File: config.mk
export PLATFORM = ihp-sg13g2
export DESIGN_NAME = fetch_sequencer
export DESIGN_NICKNAME = d
export VERILOG_FILES = /design/src/rtl/fetch_pkg.sv /design/src/rtl/pc_next_mux.sv /design/src/rtl/fetch_sequencer.sv
export SDC_FILE = /design/constraint.sdc
export NUM_CORES = 1
export LEC_CHECK = 0
export BUFFER_PORTS_ARGS = -buffer_cell sg13g2_buf_2
export CAP_MARGIN = 40
export CORE_AREA = 20 20 83 86
export CTS_BUF_LIST = sg13g2_buf_8
export CTS_CLUSTER_SIZE = 8
export DETAILED_ROUTE_END_ITERATION = 6
export DIE_AREA = 0 0 103 106
export GPL_TIMING_DRIVEN = 0
export PLACE_DENSITY = 0.76
export SKIP_LAST_GASP = 1
export SYNTH_ARGS = -nofsm -noshare
export SYNTH_HDL_FRONTEND = slang
export SYNTH_SLANG_ARGS = --single-unit
File: constraint.sdc
create_clock -name Clk -period 1.1 [get_ports Clk]
set_input_delay 0.11 -clock Clk [delete_from_list [all_inputs] [get_ports Clk]]
set_output_delay 0.11 -clock Clk [all_outputs]
set_load 0.05 [all_outputs]
File: src/rtl/fetch_pkg.sv
// rtl/fetch_pkg.sv - shared fetch types and constants (no build options)
package fetch_pkg;

   typedef enum logic [1:0] {
      IDLE = 2'd0,
      RUN  = 2'd1,
      DONE = 2'd2
   } fetch_state_t;

   localparam int PC_W_DEFAULT = 10;

   // Halt encoding is shared with the control decoder so both sides agree on it.
   localparam logic [8:0] HALT_OPCODE = 9'h1FF;

   function automatic logic is_halt(input logic [8:0] opcode);
      return opcode == HALT_OPCODE;
   endfunction

endpackage

File: src/rtl/pc_next_mux.sv
// rtl/pc_next_mux.sv - next PC / next state priority select (no build options)
module pc_next_mux
   import fetch_pkg::*;
#(
   parameter int PC_W       = PC_W_DEFAULT,
   parameter int START_ADDR = 0,
   parameter int LAST_ADDR  = 2**PC_W - 1
) (
   input  fetch_state_t    state,
   input  logic [PC_W-1:0] pc,
   input  logic            start,
   input  logic            halt_req,
   input  logic            branch_en,
   input  logic            taken,
   input  logic [PC_W-1:0] target,
   output logic [PC_W-1:0] pc_next,
   output fetch_state_t    state_next
);

   localparam logic [PC_W-1:0] START_PC = START_ADDR[PC_W-1:0];
   localparam logic [PC_W-1:0] LAST_PC  = LAST_ADDR[PC_W-1:0];

   always_comb begin
      pc_next    = pc;
      state_next = state;
      unique case (state)
         IDLE, DONE: begin
            if (start) begin
               pc_next    = START_PC;
               state_next = RUN;
            end
         end
         RUN: begin
            // Halt outranks a taken branch; a taken branch outranks the end bound.
            if (halt_req) begin
               state_next = DONE;
            end else if (branch_en && taken) begin
               pc_next = target;
            end else if (pc == LAST_PC) begin
               state_next = DONE;
            end else begin
               pc_next = pc + 1'b1;
            end
         end
         default: begin
            pc_next    = '0;
            state_next = IDLE;
         end
      endcase
   end

endmodule

File: src/rtl/fetch_sequencer.sv
// rtl/fetch_sequencer.sv - PC register and IDLE/RUN/DONE sequencing
// Define FETCH_INSTR_COUNT_EN to add the saturating InstrCount output.
module fetch_sequencer
   import fetch_pkg::*;
#(
   parameter int PC_W       = PC_W_DEFAULT,
   parameter int START_ADDR = 0,
   parameter int LAST_ADDR  = 2**PC_W - 1
) (
   input  logic            Clk,
   input  logic            Reset_n,
   input  logic            Start,
   input  logic            BranchEn,
   input  logic            Taken,
   input  logic [PC_W-1:0] Target,
   input  logic            HaltReq,
   output logic [PC_W-1:0] ProgCtr,
   output logic            Running,
   output logic            Done
`ifdef FETCH_INSTR_COUNT_EN
   ,
   output logic [15:0]     InstrCount
`endif
);

   fetch_state_t    state;
   fetch_state_t    state_next;
   logic [PC_W-1:0] pc_next;

   pc_next_mux #(
      .PC_W       (PC_W),
      .START_ADDR (START_ADDR),
      .LAST_ADDR  (LAST_ADDR)
   ) u_pc_next_mux (
      .state      (state),
      .pc         (ProgCtr),
      .start      (Start),
      .halt_req   (HaltReq),
      .branch_en  (BranchEn),
      .taken      (Taken),
      .target     (Target),
      .pc_next    (pc_next),
      .state_next (state_next)
   );

   // Running/Done are decoded from the next state so they line up with the state register.
   always_ff @(posedge Clk or negedge Reset_n) begin
      if (!Reset_n) begin
         state   <= IDLE;
         ProgCtr <= '0;
         Running <= 1'b0;
         Done    <= 1'b0;
      end else begin
         state   <= state_next;
         ProgCtr <= pc_next;
         Running <= (state_next == RUN);
         Done    <= (state_next == DONE);
      end
   end

`ifdef FETCH_INSTR_COUNT_EN
   logic retire;
   logic accept_start;

   assign retire       = (state == RUN) && !HaltReq;
   assign accept_start = (state != RUN) && Start;

   always_ff @(posedge Clk or negedge Reset_n) begin
      if (!Reset_n) begin
         InstrCount <= '0;
      end else if (accept_start) begin
         InstrCount <= '0;
      end else if (retire && (InstrCount != 16'hFFFF)) begin
         InstrCount <= InstrCount + 16'd1;
      end
   end
`endif

endmodule

File: ihp-sg13g2_excerpts/config.mk
# Some lines of ihp-sg13g2/config.mk
# The design's config.mk overrides what is set with ?=.
export DONT_USE_CELLS += \
sg13g2_lgcp_1 \
sg13g2_sighold \
sg13g2_slgcp_1 \
sg13g2_dfrbp_2
export MIN_ROUTING_LAYER    ?= Metal2
export MAX_ROUTING_LAYER    ?= Metal5
File: ihp-sg13g2_excerpts/tech.lef
# Some lines of ihp-sg13g2/lef/sg13g2_tech.lef
LAYER Metal2
  TYPE ROUTING ;
  DIRECTION VERTICAL ;
  PITCH 0.48 ;
  WIDTH 0.20 ;
END Metal2
LAYER Metal3
  TYPE ROUTING ;
  DIRECTION HORIZONTAL ;
  PITCH 0.42 ;
  WIDTH 0.20 ;
END Metal3
LAYER Metal4
  TYPE ROUTING ;
  DIRECTION VERTICAL ;
  PITCH 0.48 ;
  WIDTH 0.20 ;
END Metal4
LAYER Metal5
  TYPE ROUTING ;
  DIRECTION HORIZONTAL ;
  PITCH 0.42 ;
  WIDTH 0.20 ;
END Metal5
# Some lines of ihp-sg13g2/lef/sg13g2_stdcell.lef
SITE CoreSite
  CLASS CORE ;
  SIZE 0.48 BY 3.78 ;
END CoreSite
File: ihp-sg13g2_excerpts/setRC.tcl
# Some lines of ihp-sg13g2/setRC.tcl
# kohm/um and pF/um, for estimates until the routed wires are extracted.
set_layer_rc -layer Metal2 -resistance 2.53519E-03 -capacitance 1.69121E-04
set_layer_rc -layer Metal3 -resistance 1.54329E-03 -capacitance 1.82832E-04
set_layer_rc -layer Metal4 -resistance 6.31424E-04 -capacitance 1.66454E-04
set_layer_rc -layer Metal5 -resistance 6.84051E-04 -capacitance 8.57431E-05
set_wire_rc -signal -resistance 2.07259E-03 -capacitance 1.73072E-04
set_wire_rc -clock -resistance 2.48603E-03 -capacitance 1.44812E-04
File: ihp-sg13g2_excerpts/cells.lib
/* An excerpt, not the whole library; the values are those that the flow read. Cells: for some kinds
   of gate, the type with the most instances after synthesis of run 1. It also covers part of the
   worst setup path after layout of run 1. Some of that path's arcs have their delay table, with
   only the index points near the path's slews and loads. Of an arc's conditions, only those that
   set its delay on the path are kept. The other tables are samples, cut to their first index
   points. Everything else is left out. */
/* ihp-sg13g2/lib/sg13g2_stdcell_typ_1p20V_25C.lib */
library (sg13g2_stdcell_typ_1p20V_25C) {
  delay_model : table_lookup;
  capacitive_load_unit (1,pf);
  leakage_power_unit : "1pW";
  time_unit : "1ns";
  voltage_unit : "1V";
  input_threshold_pct_fall : 50;
  input_threshold_pct_rise : 50;
  nom_temperature : 25;
  nom_voltage : 1.2;
  output_threshold_pct_fall : 50;
  output_threshold_pct_rise : 50;
  slew_lower_threshold_pct_fall : 20;
  slew_lower_threshold_pct_rise : 20;
  slew_upper_threshold_pct_fall : 80;
  slew_upper_threshold_pct_rise : 80;
  operating_conditions (sg13g2_stdcell_typ_1p20V_25C) {
    process : 1;
    temperature : 25;
    voltage : 1.2;
  }
  lu_table_template (TIMING_DELAY_7x7ds1) {
    variable_1 : input_net_transition;
    variable_2 : total_output_net_capacitance;
  }
  power_lut_template (passive_POWER_7x1ds1) {
    variable_1 : input_transition_time;
  }
  cell (sg13g2_a221oi_1) {
    area : 14.5152;
    cell_leakage_power : 157.856;
    pin (Y) {
      direction : "output";
      function : "!((A1*A2)+(B1*B2)+C1)";
      timing () {
        related_pin : "A2";
        timing_sense : negative_unate;
        timing_type : combinational;
        when : "(A1 * !B1 * !B2 * !C1)";
        cell_fall (TIMING_DELAY_7x7ds1) {
          index_1 ("0.0186, 0.0966");
          index_2 ("0.001, 0.0234, 0.039");
          values ( \
            "0.0552026, 0.155315, 0.220844", \
            "0.0883934, 0.192661, 0.25844" \
          );
        }
      }
    }
    pin (A1) {
      direction : "input";
      capacitance : 0.00296655;
      rise_capacitance : 0.00294125;
      fall_capacitance : 0.00299185;
    }
    pin (A2) {
      direction : "input";
      capacitance : 0.00300247;
      rise_capacitance : 0.00305076;
      fall_capacitance : 0.00295419;
    }
    pin (B1) {
      direction : "input";
      capacitance : 0.00292453;
      rise_capacitance : 0.00291621;
      fall_capacitance : 0.00293285;
    }
    pin (B2) {
      direction : "input";
      capacitance : 0.00302059;
      rise_capacitance : 0.00308525;
      fall_capacitance : 0.00295594;
    }
    pin (C1) {
      direction : "input";
      capacitance : 0.0028559;
      rise_capacitance : 0.00293337;
      fall_capacitance : 0.00277843;
    }
  }
  cell (sg13g2_buf_8) {
    area : 23.5872;
    pin (X) {
      direction : "output";
      function : "A";
      timing () {
        related_pin : "A";
        timing_sense : positive_unate;
        timing_type : combinational;
        cell_rise (TIMING_DELAY_7x7ds1) {
          index_1 ("0.0186, 0.0966, 0.174");
          index_2 ("0.001, 0.1872");
          values ( \
            "0.0558704, 0.128711", \
            "0.0936785, 0.167695", \
            "0.118276, 0.194256" \
          );
        }
      }
    }
    pin (A) {
      direction : "input";
      capacitance : 0.00856578;
      rise_capacitance : 0.00870885;
      fall_capacitance : 0.00842272;
    }
  }
  cell (sg13g2_dfrbpq_1) {
    area : 48.9888;
    cell_leakage_power : 510.516;
    pin (Q) {
      direction : "output";
      function : "IQ";
    }
    pin (CLK) {
      direction : "input";
      capacitance : 0.00276968;
      rise_capacitance : 0.00296935;
      fall_capacitance : 0.00253673;
      internal_power () {
        rise_power (passive_POWER_7x1ds1) {
          index_1 ("0.0186, 0.0966, 0.174");
          values ( \
            "0.0110468, 0.0106605, 0.0106869" \
          );
        }
      }
    }
    pin (D) {
      direction : "input";
      capacitance : 0.00141962;
      rise_capacitance : 0.00140953;
      fall_capacitance : 0.00142972;
    }
    pin (RESET_B) {
      direction : "input";
      capacitance : 0.00508666;
      rise_capacitance : 0.00509659;
      fall_capacitance : 0.00507838;
    }
    ff (IQ,IQN) {
      clear : "RESET_B'";
      clocked_on : "CLK";
      next_state : "D";
    }
  }
  cell (sg13g2_dfrbpq_2) {
    area : 50.8032;
    pin (Q) {
      direction : "output";
      function : "IQ";
      timing () {
        related_pin : "CLK";
        timing_sense : non_unate;
        timing_type : rising_edge;
        cell_rise (TIMING_DELAY_7x7ds1) {
          index_1 ("0.0186, 0.0966");
          index_2 ("0.001, 0.0468");
          values ( \
            "0.167479, 0.239245", \
            "0.205028, 0.276785" \
          );
        }
      }
    }
    pin (CLK) {
      direction : "input";
      capacitance : 0.00277906;
      rise_capacitance : 0.00297907;
      fall_capacitance : 0.00254571;
    }
    pin (D) {
      direction : "input";
      capacitance : 0.00142328;
      rise_capacitance : 0.00141333;
      fall_capacitance : 0.00143324;
    }
    pin (RESET_B) {
      direction : "input";
      capacitance : 0.00513072;
      rise_capacitance : 0.00514108;
      fall_capacitance : 0.00512209;
    }
    ff (IQ,IQN) {
      clear : "RESET_B'";
      clocked_on : "CLK";
      next_state : "D";
    }
  }
  cell (sg13g2_inv_1) {
    area : 5.4432;
    cell_leakage_power : 63.0032;
    pin (Y) {
      direction : "output";
      function : "!(A)";
    }
    pin (A) {
      direction : "input";
      capacitance : 0.00286745;
      rise_capacitance : 0.0029192;
      fall_capacitance : 0.00281571;
    }
  }
  cell (sg13g2_nand3_1) {
    area : 9.072;
    cell_leakage_power : 87.1848;
    pin (Y) {
      direction : "output";
      function : "!(A*B*C)";
      timing () {
        related_pin : "C";
        timing_sense : negative_unate;
        timing_type : combinational;
        cell_fall (TIMING_DELAY_7x7ds1) {
          index_1 ("0.0186, 0.0966");
          index_2 ("0.001, 0.0234");
          values ( \
            "0.0571511, 0.192513", \
            "0.0828929, 0.223763" \
          );
        }
      }
    }
    pin (A) {
      direction : "input";
      capacitance : 0.00287977;
      rise_capacitance : 0.00291574;
      fall_capacitance : 0.0028438;
    }
    pin (B) {
      direction : "input";
      capacitance : 0.00300949;
      rise_capacitance : 0.00311491;
      fall_capacitance : 0.00290407;
    }
    pin (C) {
      direction : "input";
      capacitance : 0.00297917;
      rise_capacitance : 0.00310025;
      fall_capacitance : 0.00285809;
    }
  }
  cell (sg13g2_o21ai_1) {
    area : 9.072;
    cell_leakage_power : 126.64;
    pin (Y) {
      direction : "output";
      function : "!((A1+A2)*B1)";
    }
    pin (A1) {
      direction : "input";
      capacitance : 0.00337155;
      rise_capacitance : 0.00346418;
      fall_capacitance : 0.00327892;
    }
    pin (A2) {
      direction : "input";
      capacitance : 0.0033406;
      rise_capacitance : 0.00352754;
      fall_capacitance : 0.00315366;
    }
    pin (B1) {
      direction : "input";
      capacitance : 0.00320963;
      rise_capacitance : 0.00329962;
      fall_capacitance : 0.00311964;
    }
  }
}
# Word-level counts from Yosys, hierarchy flattened
# Index checks and enable logic that the tools add are counted.
[totals]
reg_bits = 14
latch_bits = 0
ramBits = 0
romBits = 0
output_inout_bits = 12
wordCells = 27
n_memories = 0
[op_classes]
n_addsub = 1
multipliers = 0
div_mod_pow = 0
magnitude_cmp = 0
n_eq_ne = 8
shift = 0
n_mux = 10
n_bitwise = 0
reduce_logical = 4
[op_table]
columns = ["op", "n"]
rows = [
  ["two-way mux 10 bit", 4],
  ["one-hot mux 10 bit (2 select lines)", 1],
  ["adder 10 x 1 -> 10 bit, second input constant", 1],
  ["== test 10 bit, second input constant", 1],
  ["two-way mux 2 bit", 4],
  ["== test 2 x 1 -> 1 bit, second input constant", 2],
  ["== test 2 bit, second input constant", 2],
  ["inequality test 2 bit, second input constant", 2],
  ["one-hot mux 2 bit (2 select lines)", 1],
  ["inequality test 3 x 2 -> 1 bit, second input constant", 1],
  ["AND reduction 3 bit", 1],
  ["logical NOT 2 bit", 1],
  ["OR reduction 2 bit", 1],
  ["logical AND 1 bit", 1],
]

# Longest topological paths before layout
# Gate-level depths: netlist of run 1.
[depth]
ltp_word = 6
ltp_mapped = 6
ltp_nobuf = 4

# Hierarchy
# Synthesis of run 1 repeated with hierarchy kept, for this count alone.
[unflattened]
hier_cells = 115
hier_area_um2 = 1631.0
[by_module_without_submodules]
columns = ["mod", "n_inst", "cells_each", "area_per_inst_um2"]
rows = [
  ["pc_next_mux", 1, 99, 927.0],
  ["fetch_sequencer", 1, 16, 704.0],
]

# Worst setup path after synthesis of run 1
# OpenSTA, ideal clock, no wires.
[synth_timing]
path_type = "reg-to-reg"
from = "reg ProgCtr[2]"
to = "reg ProgCtr[7]"
arrival_ps = 1052
required_time_ps = 981
slack_ps = -71
stages_incl_launch_ff = 6
path_buffers = 1
period_less_slack_ps = 1171
path_cell_list = "dfrbpq_1 > nand4_1 > buf_4 > or4_1 > a221oi_1 > a21o_1"
[synth_between]
elab_chain_cells = 5
[synth_rtl]
columns = ["item", "line_no", "source"]
rows = [
  ["from (decl)", "fetch_sequencer.sv:17", "output logic [PC_W-1:0] ProgCtr,"],
  ["from (signal assigned)", "fetch_sequencer.sv:55", "ProgCtr <= pc_next;"],
  ["adder 10 x 1 -> 10 bit", "pc_next_mux.sv:42", "pc_next = pc + 1'b1;"],
  ["two-way mux 10 bit", "pc_next_mux.sv:39", "end else if (pc == LAST_PC) begin"],
  ["two-way mux 10 bit", "pc_next_mux.sv:37", "end else if (branch_en && taken) begin"],
  ["two-way mux 10 bit", "pc_next_mux.sv:35", "if (halt_req) begin"],
  ["one-hot mux 10 bit (2 select lines)", "pc_next_mux.sv:26", "unique case (state)"],
]
# Parallel ways exist; a longest one is shown, timed or not. The select of a mux whose other input is x is not followed.
# A chain may end at the register's enable or synchronous reset.

# Worst setup path after layout of run 1
[layout_timing]
from = "reg ProgCtr[1]"
to = "reg ProgCtr[0]"
[layout_between]
elab_chain_cells = 3
[layout_rtl]
columns = ["item", "line_no"]
rows = [
  ["== test 10 bit", "pc_next_mux.sv:39"],
  ["inequality test 3 x 2 -> 1 bit (no source line)", "-"],
  ["AND reduction 3 bit (no source line)", "-"],
]
# No other way between the ends.

# Use of the excerpt's cells after synthesis of run 1
[synth_cell_usage]
columns = ["cell_type", "n", "area_um2"]
rows = [
  ["o21ai_1", 15, 136.1],
  ["dfrbpq_1", 12, 587.9],
  ["a221oi_1", 8, 116.1],
  ["nand3_1", 8, 72.6],
  ["inv_1", 8, 43.5],
  ["buf_8", 3, 70.8],
  ["types not in the excerpt (22)", 61, 663.9],
  ["total", 115, 1690.9],
]

# Cell delays on the worst setup path of the routed design of run 1
# Extracted parasitics: loads include the wires, and delays are computed at the effective capacitance, not at the whole load.
[layout_launch]
path_type = "reg-to-reg"
launch_clk_at_ns = 0.1261
[layout_arcs]
columns = ["cell_type", "pins", "edge_in_out", "wire_delay_in_ns", "input_slew_ns", "load_cap_pF", "arc_delay_ns", "t_out_ns"]
rows = [
  ["dfrbpq_2", "CLK -> Q", "rise -> rise", 0.0000, 0.0281, 0.0160, 0.1955, 0.3217],
  ["buf_8", "A -> X", "rise -> rise", 0.0001, 0.0454, 0.0117, 0.0731, 0.3949],
  ["nand3_1", "C -> Y", "rise -> fall", 0.0000, 0.0206, 0.0099, 0.1113, 0.5063],
  ["buf_2", "A -> X", "fall -> fall", 0.0001, 0.1080, 0.0210, 0.1281, 0.6345],
  ["nor3_2", "A -> Y", "fall -> rise", 0.0005, 0.0460, 0.0172, 0.1510, 0.7861],
  ["buf_1", "A -> X", "rise -> rise", 0.0000, 0.1377, 0.0071, 0.1122, 0.8984],
  ["a221oi_1", "A2 -> Y", "rise -> fall", 0.0001, 0.0416, 0.0056, 0.0860, 0.9846],
  ["o21ai_1", "A1 -> Y", "fall -> rise", 0.0000, 0.1028, 0.0066, 0.1375, 1.1221],
]
[layout_path_end]
arrival_ns = 1.1222
required_time_ns = 1.0879
slack_ns = -0.0343

==> results.rst, run 1 <==
.. list-table::
   :header-rows: 1

   * - Metric
     - Value
   * - Fraction of power consumed by sequential logic
     - 0.466
   * - Clock Sink Count
     - 12
   * - Post-DRT Antenna Nets
     - 0
   * - Number of flip-flops and latches in the synthesized netlist
     - 12
   * - Count of maximum capacitance violations
     - 0
   * - Cell type group with the largest total delay on the critical path
     - buffers and inverters
   * - Antenna violations before repair
     - 0
   * - Tightest slew margin relative to the limit
     - 0.900
   * - Pin count of the biggest net entering global routing
     - 9
   * - Number of endpoints failing setup at the final stage
     - 3
   * - Maximum VDD drop
     - 4.18 mV
   * - Compound-Gate Fraction of Synth Area
     - 0.217
   * - Num tapcells
     - 0
   * - X dimension of the die
     - 103 um
   * - Port bufs
     - 27
   * - Worst slack after detailed placement
     - -0.191 ns
   * - Clock-pin slew reported for the worst setup and hold paths after clock tree synthesis
     - 0.03 ns
   * - Clock skew
     - ~0.0032 ns
   * - Combinational power share
     - 0.324
   * - Sw Pwr
     - 0.454 mW
   * - Most common library cell in the layout ignoring fill and taps
     - buf_2
   * - Number of buffers created by CTS
     - 3
   * - Final Total Pwr
     - 1.54 mW
   * - Area grow syn2layout
     - 39.3%
   * - Final period util
     - 1.03
   * - Simple logic cell fraction of the synthesized area
     - 0.326
   * - Top FF cell, synth
     - dfrbpq_1
   * - Hold buffer count at cts
     - 0
   * - # H-tree levels
     - 1
   * - Critical Path Start Type
     - flop
   * - Largest family of logic cells by synthesized area
     - simple AND/OR/NAND/NOR gates
   * - Fraction of final layout cells with drive strength greater than 1
     - 0.358
   * - Post-DP HPWL
     - 3500 um
   * - Netlist area before placement
     - ~1700 um^2
   * - Crit end category
     - flop
   * - Commonest cells after routing, fill and taps aside
     - buf_2 (34), buf_1 (21), o21ai_1 (15)
   * - Synthesized netlist cell count
     - ~120
   * - Bufs on Longest Clock Path
     - 2
   * - Post-layout net count
     - 196
   * - Setup repair after global routing missed its margin
     - true
   * - P_leak
     - between 100 and 150 nW
   * - Number of optimization iterations in the first detailed-route pass
     - 4
   * - Fin worst setup slack
     - -0.0343 ns
   * - Type of the worst setup path
     - reg -> reg
   * - CP Data Required Time
     - between 1 and 1.5 ns
   * - Failing checks
     - negative setup slack
   * - Distinct cell type count of the synthesized netlist
     - 28
   * - Last weighted congestion value of the routability-driven placer
     - 0.538
   * - Residual overflow from global routing
     - 0
   * - Hold Worst Slack
     - 0.146 ns
   * - Ratio of routed vias to standard cells
     - 6.80
   * - Vias in the first global route
     - 1071
   * - Final Hold Viols
     - 0
   * - Final core area utilization
     - 0.624
   * - CP max stage delay
     - 0.20 ns
   * - Placed instance area
     - about 2000 um^2
   * - Pins Over Slew Limit
     - 0
   * - Die outline area
     - 10900 um^2
   * - Multiplexer fraction of the synthesized cell area
     - 0.0107
   * - Yosys Warn Count
     - 1
   * - Final Instance Area
     - approximately 2400 um^2
   * - Clock network fraction of design power
     - 0.210
   * - 1st-iter DRT viols
     - 120
   * - Bufs and invs on worst path
     - 3
   * - Internal power consumption
     - 1.09 mW
   * - Fmax achieved
     - 882 MHz
   * - Inserted Diodes
     - 0
   * - Min-Delay Path Class
     - in -> reg
   * - Max-fanout violation count
     - 0
   * - Via count of the routed design
     - 1218
   * - Routed length per instance
     - 28.2 um
   * - DRC viols
     - 0
   * - CTS tree
     - done
   * - Switching power share of the total
     - 0.295
   * - Crit-path max FO
     - 4
   * - Total number of placement rows
     - 16
   * - Proportion of synthesized chip area in sequential cells
     - 0.348
   * - Clock Latency Late Sink
     - between 0.1 and 0.15 ns
   * - Slowest cell on the critical path
     - dfrbpq_2
   * - Power per cell area
     - 654 nW/um^2
   * - Synthesized netlist net count
     - 131
   * - I/O pin cnt
     - 28
   * - Overall die height
     - between 100 and 150 um
   * - Root Buffer Master
     - buf_8
   * - Final Critical Period
     - between 1 and 1.5 ns
   * - Transition at the pin with the smallest max-transition slack
     - between 0.2 and 0.3 ns
   * - First-pass GRT wire length
     - 7140 um
   * - Fraction of synthesized cell area in xor and xnor cells
     - 0
   * - Wire length after detailed routing
     - a little over 5000 um
   * - Outcome
     - complete, but fails checks
   * - Starting density of the core
     - 0.448
   * - CP Cell Sequence
     - buf_8 > nand3_1 > buf_2 > nor3_2 > buf_1 > a221oi_1 > o21ai_1
   * - Area of the placeable core
     - 3770 um^2
   * - CP arrival
     - 1.12 ns
   * - Syn Area/Cell
     - 14.7 um^2
   * - Global Route Usage Sum
     - 0.0593
metal layers:
| metal | global-route usage | routed length (um) | vias up |
|---|---|---|---|
| Metal1 | - | - | 576 |
| Metal2 | 0.149 | 2450 | 548 |
| Metal3 | 0.0892 | 2060 | 90 |
| Metal5 | 0 | 35 | - |
| Metal4 | 0.00920 | 510 | 4 |
flip-flops by register name, indices dropped and copies added (netlist names):
name,flops
ProgCtr,10
Done,1
Running,1
area by class of cell:
cell class                      count  area [um^2]
Clock inverter                      1         5.44
Multi-Input combinational cell     88          945
Buffer                              6          109
Fill cell                         202         1420
Timing Repair Buffer               61          581
Inverter                            8         43.5
Sequential cell                    12          601
Clock buffer                        3         70.8
Yosys cell counts, types with 3 or more instances:
cell type	count	share of area
a21oi_1	5	0.027
a221oi_1	8	0.069
a22oi_1	4	0.026
and2_1	5	0.027
buf_4	3	0.026
buf_8	3	0.042
dfrbpq_1	12	0.35
inv_1	8	0.026
nand2_1	5	0.021
nand2b_1	3	0.016
nand3_1	8	0.043
nand3b_1	4	0.030
nand4_1	5	0.032
nor2_1	3	0.013
nor4_1	3	0.019
o21ai_1	15	0.080
or4_1	4	0.034
worst paths after layout:
kind,startpoint,endpoint,slack (ns),depth (start not counted)
max in group asynchronous,Reset_n,ProgCtr[0],0.64,2
setup / recovery,ProgCtr[1],ProgCtr[0],-0.03,7
hold reg to reg,ProgCtr[9],ProgCtr[9],0.35,2
min in group asynchronous,Reset_n,ProgCtr[8],0.32,2
setup reg to reg,ProgCtr[1],ProgCtr[0],-0.03,7
hold / removal,Start,Done,0.15,2
what timing repair did:
action	CTS	global route
resized for setup	9	10
pin swaps	7	19
cloned	0	0
setup buffers	10	16
setup endpoints to repair	12	11
power groups by stage:
stage          Clock [mW]  Sequential [mW]  Combinational [mW]
2_1_floorplan           0            0.811               0.206
3_3_place_gp            0            0.724               0.411
3_5_place_dp            0            0.728               0.435
4_1_cts             0.321            0.716               0.451
5_1_grt             0.340            0.722               0.531
6_report            0.324            0.718               0.499
stage by stage:
stage / TNS, ns / std cells
3_5_place_dp: -1.46 / 150
4_1_cts: 0 / 163
3_3_place_gp: 0 / 142
2_1_floorplan: -0.00305 / 115
6_report: -0.0485 / 179
5_1_grt: -0.362 / 179
logic make-up (layout without fill, tap and decap cells):
group / after synthesis / count (layout)
buf+inv: 15 / 79
flops: 12 / 12
mux: 1 / 1
compound gates: 34 / 34
simple gates: 53 / 53
Note: power is estimated with default switching activity, not from simulation.
==> run 2, diff against run 1 <==
Settings changed: PLACE_DENSITY 0.76 to 0.74, SYNTH_HIERARCHICAL from default to 1.
==> run 2 against run 1 <==
  * Utilization down 7.2 points
  * Combinational power down 35%
  * Via count down 13%
  * The flow now finishes without violations
  * Register-to-register slack better by 0.08 ns
  * Design area down 11%
==> results.rst, run 2 <==
.. list-table::
   :header-rows: 1

   * - Metric
     - Value
   * - Outcome
     - finished clean
   * - CP Cell Sequence
     - nand4_1 > buf_4 > nor3_2 > a21oi_2 > o21ai_1 > buf_1 > nor2b_1
   * - Wire length after detailed routing
     - 3960 um
   * - Internal power consumption
     - 1.10 mW
   * - CTS tree
     - done
   * - Yosys Warn Count
     - 4
   * - Crit end category
     - flop
   * - # H-tree levels
     - 1
   * - Global Route Usage Sum
     - 0.0506
   * - Post-DP HPWL
     - between 2000 and 3000 um
   * - Residual overflow from global routing
     - 0
   * - Area of the placeable core
     - 3770 um^2
   * - Final Critical Period
     - 1.05 ns
   * - Vias in the first global route
     - just under 1000
   * - Number of flip-flops and latches in the synthesized netlist
     - 14
   * - Die outline area
     - ~11000 um^2
   * - Top reg by flops
     - ProgCtr
   * - Pin count of the biggest net entering global routing
     - 9
   * - Synth top area share
     - 0.421
   * - Most common cell in the synthesized netlist
     - o21ai_1
   * - Most common library cell in the layout ignoring fill and taps
     - buf_2
   * - Clock network fraction of design power
     - 0.218
   * - Root Buffer Master
     - buf_8
   * - Number of endpoints failing setup at the final stage
     - 0
   * - Area grow syn2layout
     - 27.8%
   * - Netlist area before placement
     - 1630 um^2
   * - Routed length per instance
     - 24.7 um
   * - Post-layout net count
     - 177
   * - Flip-flop count of the largest register after layout
     - 10
   * - CP max stage delay
     - 0.22 ns
   * - Tightest slew margin relative to the limit
     - 0.884
   * - First-pass GRT wire length
     - 6090 um
   * - Synthesized netlist net count
     - ~130
   * - Fraction of power consumed by sequential logic
     - 0.560
   * - Pins Over Slew Limit
     - 0
   * - Number of buffers created by CTS
     - 3
   * - Cell type group with the largest total delay on the critical path
     - simple AND/OR/NAND/NOR gates
   * - CP Data Required Time
     - 1.12 ns
   * - Final period util
     - 0.957
   * - X dimension of the die
     - between 100 and 150 um
   * - Power per cell area
     - 705 nW/um^2
   * - Sw Pwr
     - 0.371 mW
   * - Hold-critical path endpoint
     - ProgCtr[9]
   * - Port bufs
     - 26
   * - Start point of the worst hold path
     - Target[9]
   * - Clock-pin slew reported for the worst setup and hold paths after clock tree synthesis
     - about 0.030 ns
   * - Multiplexer fraction of the synthesized cell area
     - 0
   * - Critical R2R Launch
     - ProgCtr[1]
   * - Overall die height
     - 106 um
   * - Clock skew
     - 0.000590 ns
   * - Bufs and invs on worst path
     - 2
   * - Fmax achieved
     - 950 MHz
   * - Compound-Gate Fraction of Synth Area
     - 0.193
   * - Synth cell count leaders
     - o21ai_1 (20), dfrbpq_1 (14), nand2_1 (13)
   * - Inserted Diodes
     - 0
   * - Crit-path max FO
     - 7
   * - P_leak
     - 116 nW
   * - Simple logic cell fraction of the synthesized area
     - 0.345
   * - DRC viols
     - 0
   * - Cells taking the most area after synthesis
     - dfrbpq_1 (42%), o21ai_1 (11%), nand2_1 (5.8%), nor4_1 (4.7%), and2_1 (4.4%)
   * - Fraction of final layout cells with drive strength greater than 1
     - 0.294
   * - Count of maximum capacitance violations
     - 0
   * - Setup slack, reg-to-reg
     - 0.05 ns
   * - Worst slack after detailed placement
     - -0.170 ns
   * - Area leader, netlist
     - dfrbpq_1
   * - Starting density of the core
     - 0.432
   * - Via count of the routed design
     - 1056
   * - Distinct cell type count of the synthesized netlist
     - 26
   * - Clock Sink Count
     - 14
   * - Fraction of synthesized cell area in xor and xnor cells
     - 0
   * - Final Hold Viols
     - 0
   * - Proportion of synthesized chip area in sequential cells
     - 0.421
   * - Synthesized netlist cell count
     - 115
   * - Slowest cell on the critical path
     - dfrbpq_2
   * - Combinational power share
     - 0.222
   * - Setup_tns
     - 0 ns
   * - Setup repair after global routing missed its margin
     - true
   * - Min-Delay Path Class
     - in -> reg
   * - I/O pin cnt
     - 28
   * - R2R cell count
     - 7
   * - 1st-iter DRT viols
     - 98
   * - Number of optimization iterations in the first detailed-route pass
     - 4
   * - Critical Path Start Type
     - flop
   * - Hold-critical path depth
     - 3
   * - Clock Latency Late Sink
     - 0.13 ns
   * - Commonest cells after routing, fill and taps aside
     - buf_2 (31), o21ai_1 (20), buf_1 (13), nand2_1 (13)
   * - CP arrival
     - 1.07 ns
   * - Antenna violations before repair
     - 0
   * - Bufs on Longest Clock Path
     - 2
   * - Largest family of logic cells by synthesized area
     - simple AND/OR/NAND/NOR gates
   * - Maximum VDD drop
     - 4.47 mV
   * - Registers with the highest flip-flop counts
     - ProgCtr: 10 flops, state: 2 flops
   * - Type of the worst setup path
     - reg -> reg
   * - Last weighted congestion value of the routability-driven placer
     - between 0.5 and 0.6
   * - Post-DRT Antenna Nets
     - 0
   * - Ratio of routed vias to standard cells
     - around 6.6
   * - Fin worst setup slack
     - between 0.04 and 0.05 ns
   * - Transition at the pin with the smallest max-transition slack
     - 0.292 ns
   * - Switching power share of the total
     - 0.253
   * - Top FF cell, synth
     - dfrbpq_1
   * - Max-fanout violation count
     - 0
   * - Num tapcells
     - 0
   * - Syn Area/Cell
     - 14.2 um^2
   * - Endpoint of the worst register-to-register path
     - Running
   * - Total number of placement rows
     - 16
[run 2: changes by cell type in the layout (fill, tap and decap cells not counted), moves of 5 or more]
cell,change
a221oi_1,-5
nand2_1,+8
buf_8,-6
buf_1,-8
buf_4,-5
o21ai_1,+5
[run 2: how the worst max path moves through the flow]
stage,from,endpoint,slack [ns],depth (start not counted)
2_1_floorplan,ProgCtr[4],Done,-0.04,5
4_1_cts,ProgCtr[1],ProgCtr[2],0.01,6
3_5_place_dp,ProgCtr[4],Done,-0.17,5
3_3_place_gp,ProgCtr[4],Done,-0.14,5
5_1_grt,ProgCtr[1],ProgCtr[7],-0.03,6
6_report,ProgCtr[1],Running,0.05,7
[run 2: cell type report]
| class | instances | area (um^2) |
|---|---|---|
| Fill cell | 219 | 1690 |
| Multi-Input combinational cell | 91 | 885 |
| Sequential cell | 14 | 700 |
| Timing Repair Buffer | 41 | 350 |
| Clock buffer | 3 | 70.8 |
| Buffer | 4 | 39.9 |
| Inverter | 6 | 32.7 |
| Clock inverter | 1 | 5.44 |
[run 2: logic make-up after synthesis]
group,count (synthesis)
AND/OR/NAND/NOR,60
buffers and inverters,10
AO/OA/AOI/OAI,31
flip-flops,14
[run 2: metrics by stage]
stage	instance area [um^2]	cells	hold WS, ns	utilization	power [mW]
after floorplan	1650	115	0.207	-	1.03
after global placement	1880	141	0.297	0.499	1.13
after detailed placement	1930	147	0.302	0.510	1.14
after CTS	2020	153	0.214	0.534	1.46
after global routing	2080	160	0.225	0.552	1.53
final	2080	160	0.223	0.552	1.47
[run 2: power groups by stage]
stage / sequential (mW) / clock, mW / combinational (mW)
after CTS: 0.823 / 0.330 / 0.312
final: 0.823 / 0.320 / 0.326
after global placement: 0.826 / 0 / 0.303
after global routing: 0.829 / 0.353 / 0.353
after detailed placement: 0.828 / 0 / 0.311
after floorplan: 0.900 / 0 / 0.129
[run 2: repair_timing]
item                       CTS  global route
pin swaps                    2             3
hold buffers                 0             0
gates cloned                 0             0
setup endpoints to repair    5             9
setup buffers                2             7
gates resized for setup      0             4
hold endpoints to repair     0             0
[run 2: routing by layer]
metal / track usage / routed length (um) / vias to the layer above / part of all wire
Metal2: 0.143 / 1990 / 476 / 0.50
Metal4: 0 / 336 / 0 / 0.085
Metal3: 0.0704 / 1630 / 57 / 0.41
Metal1: - / - / 523 / -
Metal5: 0 / 0 / - / 0
[run 2: worst reg2reg max path: stages (launching register included)]
cell and delay [ns]:
dfrbpq_2 0.22, nand4_1 0.14, buf_4 0.13, nor3_2 0.10
a21oi_2 0.09, o21ai_1 0.13, buf_1 0.10, nor2b_1 0.03
==> run 3, diff against run 2 <==
--- a/config.mk
+++ b/config.mk
@@ -9,3 +9,6 @@
 export CAP_MARGIN = 40
-export CORE_AREA = 20 20 83 86
+export CELL_PAD_IN_SITES_DETAIL_PLACEMENT = 1
+export CELL_PAD_IN_SITES_GLOBAL_PLACEMENT = 2
+export CORE_MARGIN = 20
+export CORE_UTILIZATION = 33
 export CTS_BUF_LIST = sg13g2_buf_8
@@ -13,5 +16,4 @@
 export DETAILED_ROUTE_END_ITERATION = 6
-export DIE_AREA = 0 0 103 106
 export GPL_TIMING_DRIVEN = 0
-export PLACE_DENSITY = 0.74
+export PLACE_DENSITY = 0.9
 export SKIP_LAST_GASP = 1
==> constraint.sdc (replaced) <==
create_clock -name Clk -period 1.1 [get_ports Clk]
set_input_delay 0.165 -clock Clk [delete_from_list [all_inputs] [get_ports Clk]]
set_output_delay 0.165 -clock Clk [all_outputs]
set_load 0.05 [all_outputs]
==> run 3 against run 2 <==
  * Register-to-register slack got worse by 0.04 ns
  * Sequential share of layout area is 0.32 points lower
  * First-iteration DRC count grew 10%
  * Final cell count rose by 0.63%
  * Combinational power up 7.4%
  * Maximum frequency fell by 3.8%
  * Critical path depth is 1 lower
  * Die area is 11% higher
  * Worst setup slack worse by 0.042 ns
  * Non-clock buffer count increased by 1
  * Routed wire length is 20% higher
  * Count of clock-buffer cells in the layout did not move
  * Largest cell class unchanged
==> results.rst, run 3 (same netlist as run 2, synthesis figures left out) <==
.. list-table::
   :header-rows: 1

   * - Metric
     - Value
   * - Transition at the pin with the smallest max-transition slack
     - roughly 0.28 ns
   * - Pin count of the biggest net entering global routing
     - 9
   * - Setup repair after global routing missed its margin
     - true
   * - Starting density of the core
     - 0.362
   * - Critical Path Start Type
     - flop
   * - X dimension of the die
     - 110 um
   * - Max-fanout violation count
     - 0
   * - Residual overflow from global routing
     - 0
   * - Area of the placeable core
     - 4500 um^2
   * - Start point of the worst hold path
     - Target[5]
   * - Root Buffer Master
     - buf_8
   * - Post-layout net count
     - 178
   * - Port bufs
     - 26
   * - Number of filler instances in the final layout
     - 334
   * - Via count of the routed design
     - between 1000 and 1500
   * - Flip-flop count of the largest register after layout
     - 10
   * - P_leak
     - 143 nW
   * - DRC viols
     - 0
   * - Clock network fraction of design power
     - 0.226
   * - Count of maximum capacitance violations
     - 0
   * - Clock-pin slew reported for the worst setup and hold paths after clock tree synthesis
     - 0.03 ns
   * - Top reg by flops
     - ProgCtr
   * - Tightest slew margin relative to the limit
     - 0.888
   * - Metal3 Routed Length
     - 2210 um
   * - Total number of placement rows
     - 17
   * - Sw Pwr
     - ~0.41 mW
   * - Type of the worst setup path
     - reg -> reg
   * - Routed length on Metal2
     - 2460 um
   * - Commonest cells after routing, fill and taps aside
     - buf_2 (30), o21ai_1 (20), buf_1 (14)
   * - Ratio of routed vias to standard cells
     - 6.52
   * - Post-DRT Antenna Nets
     - 0
   * - Clock Latency Late Sink
     - 0.13 ns
   * - Worst slack after detailed placement
     - -0.210 ns
   * - Fraction of power consumed by sequential logic
     - 0.543
   * - CP arrival
     - 1.10 ns
   * - Overall die height
     - 110 um
   * - Antenna violations before repair
     - 0
   * - Num tapcells
     - 0
   * - 1st-iter DRT viols
     - 108
   * - Internal power consumption
     - 1.11 mW
   * - Bufs on Longest Clock Path
     - 2
   * - # H-tree levels
     - 1
   * - Combinational power share
     - 0.231
   * - Endpoint of the worst register-to-register path
     - Done
   * - Crit-path max FO
     - 5
   * - Die outline area
     - 12200 um^2
   * - Setup slack, reg-to-reg
     - 0.006 ns
   * - Fmax achieved
     - 914 MHz
   * - Post-DP HPWL
     - 3440 um
   * - Hold Worst Slack
     - 0.271 ns
   * - Hold-critical path depth
     - 3
   * - Area grow syn2layout
     - 29.0%
   * - Fraction of final layout cells with drive strength greater than 1
     - 0.298
   * - Last weighted congestion value of the routability-driven placer
     - 0.511
   * - Vias in the first global route
     - 1077
   * - Pins Over Slew Limit
     - 0
   * - Power per cell area
     - just over 700 nW/um^2
   * - Crit end category
     - flop
   * - Min-Delay Path Class
     - in -> reg
   * - Final Hold Viols
     - 0
   * - Switching power share of the total
     - 0.269
   * - Hold-critical path endpoint
     - ProgCtr[5]
   * - CP Data Required Time
     - ~1.1 ns
   * - Critical R2R Launch
     - ProgCtr[3]
   * - Final period util
     - 0.995
   * - Outcome
     - finished clean
   * - Fin worst setup slack
     - 0.00595 ns
   * - Clock Sink Count
     - 14
   * - Maximum VDD drop
     - 4.94 mV
   * - Wire length after detailed routing
     - ~4800 um
   * - Registers with the highest flip-flop counts
     - ProgCtr: 10 flops, state: 2 flops
   * - Global Route Usage Sum
     - 0.0537
   * - Routed length per instance
     - 29.5 um
   * - Number of endpoints failing setup at the final stage
     - 0
   * - R2R cell count
     - 6
   * - First-pass GRT wire length
     - around 7300 um
   * - I/O pin cnt
     - 28
   * - Number of buffers created by CTS
     - 3
   * - Number of optimization iterations in the first detailed-route pass
     - 4
   * - Final Critical Period
     - roughly 1.1 ns
   * - Clock skew
     - 0.00304 ns
   * - Routed length on Metal4
     - ~80 um
   * - CTS tree
     - done
   * - Inserted Diodes
     - 0
   * - Most common library cell in the layout ignoring fill and taps
     - buf_2
## run 3: critical path, cell delays in order (launching register included)
cell and delay (ns):
dfrbpq_2 0.21, nand4_1 0.13, buf_2 0.13, nor3_2 0.15
a21oi_2 0.09, o21ai_1 0.12, nor2b_1 0.13
## run 3: metrics by stage
step	std cells	TNS (ns)	power (mW)	utilization	instance area [um^2]
2_1_floorplan	115	-0.0645	1.03	-	1650
3_3_place_gp	141	-0.650	1.14	0.418	1880
3_5_place_dp	147	-1.30	1.15	0.427	1930
4_1_cts	155	0	1.50	0.452	2030
5_1_grt	161	-0.271	1.59	0.467	2100
6_report	161	0	1.52	0.467	2100
## run 3: cell type report
cell class | instances | area (um^2) | area share
Clock buffer | 3 | 70.8 | 0.0336
Clock inverter | 1 | 5.44 | 0.00259
Buffer | 4 | 34.5 | 0.0164
Multi-Input combinational cell | 91 | 893 | 0.424
Timing Repair Buffer | 42 | 368 | 0.175
Inverter | 6 | 32.7 | 0.0155
Sequential cell | 14 | 700 | 0.333
## run 3: power by group through the flow
stage / Sequential [mW] / Clock, mW / Combinational [mW]
floorplan: 0.900 / 0 / 0.129
global placement: 0.828 / 0 / 0.310
detailed placement: 0.831 / 0 / 0.319
CTS: 0.825 / 0.349 / 0.322
global route: 0.834 / 0.377 / 0.379
finish: 0.825 / 0.343 / 0.350
## run 3: repair_timing
| item | in CTS | in global routing |
|---|---|---|
| pin swaps | 2 | 2 |
| setup endpoints to repair | 11 | 11 |
| setup buffers | 4 | 6 |
| gates resized for setup | 1 | 3 |
| hold buffers | 0 | 0 |
## run 3: per-layer routing
metal	GRT usage	up-vias	share of wire
Metal3	0.0880	14	0.46
Metal2	0.132	512	0.52
Metal1	-	523	-
Metal5	0	-	0
Metal4	0	0	0.017
## run 3: worst max path at each step
stage,from,slack (ns),depth (start not counted),to
3_5_place_dp,ProgCtr[4],-0.21,5,Done
4_1_cts,state[1],0.01,4,ProgCtr[5]
3_3_place_gp,ProgCtr[4],-0.19,5,Done
2_1_floorplan,ProgCtr[4],-0.04,5,Done
5_1_grt,ProgCtr[1],-0.05,6,ProgCtr[2]
6_report,ProgCtr[3],0.006,6,Done
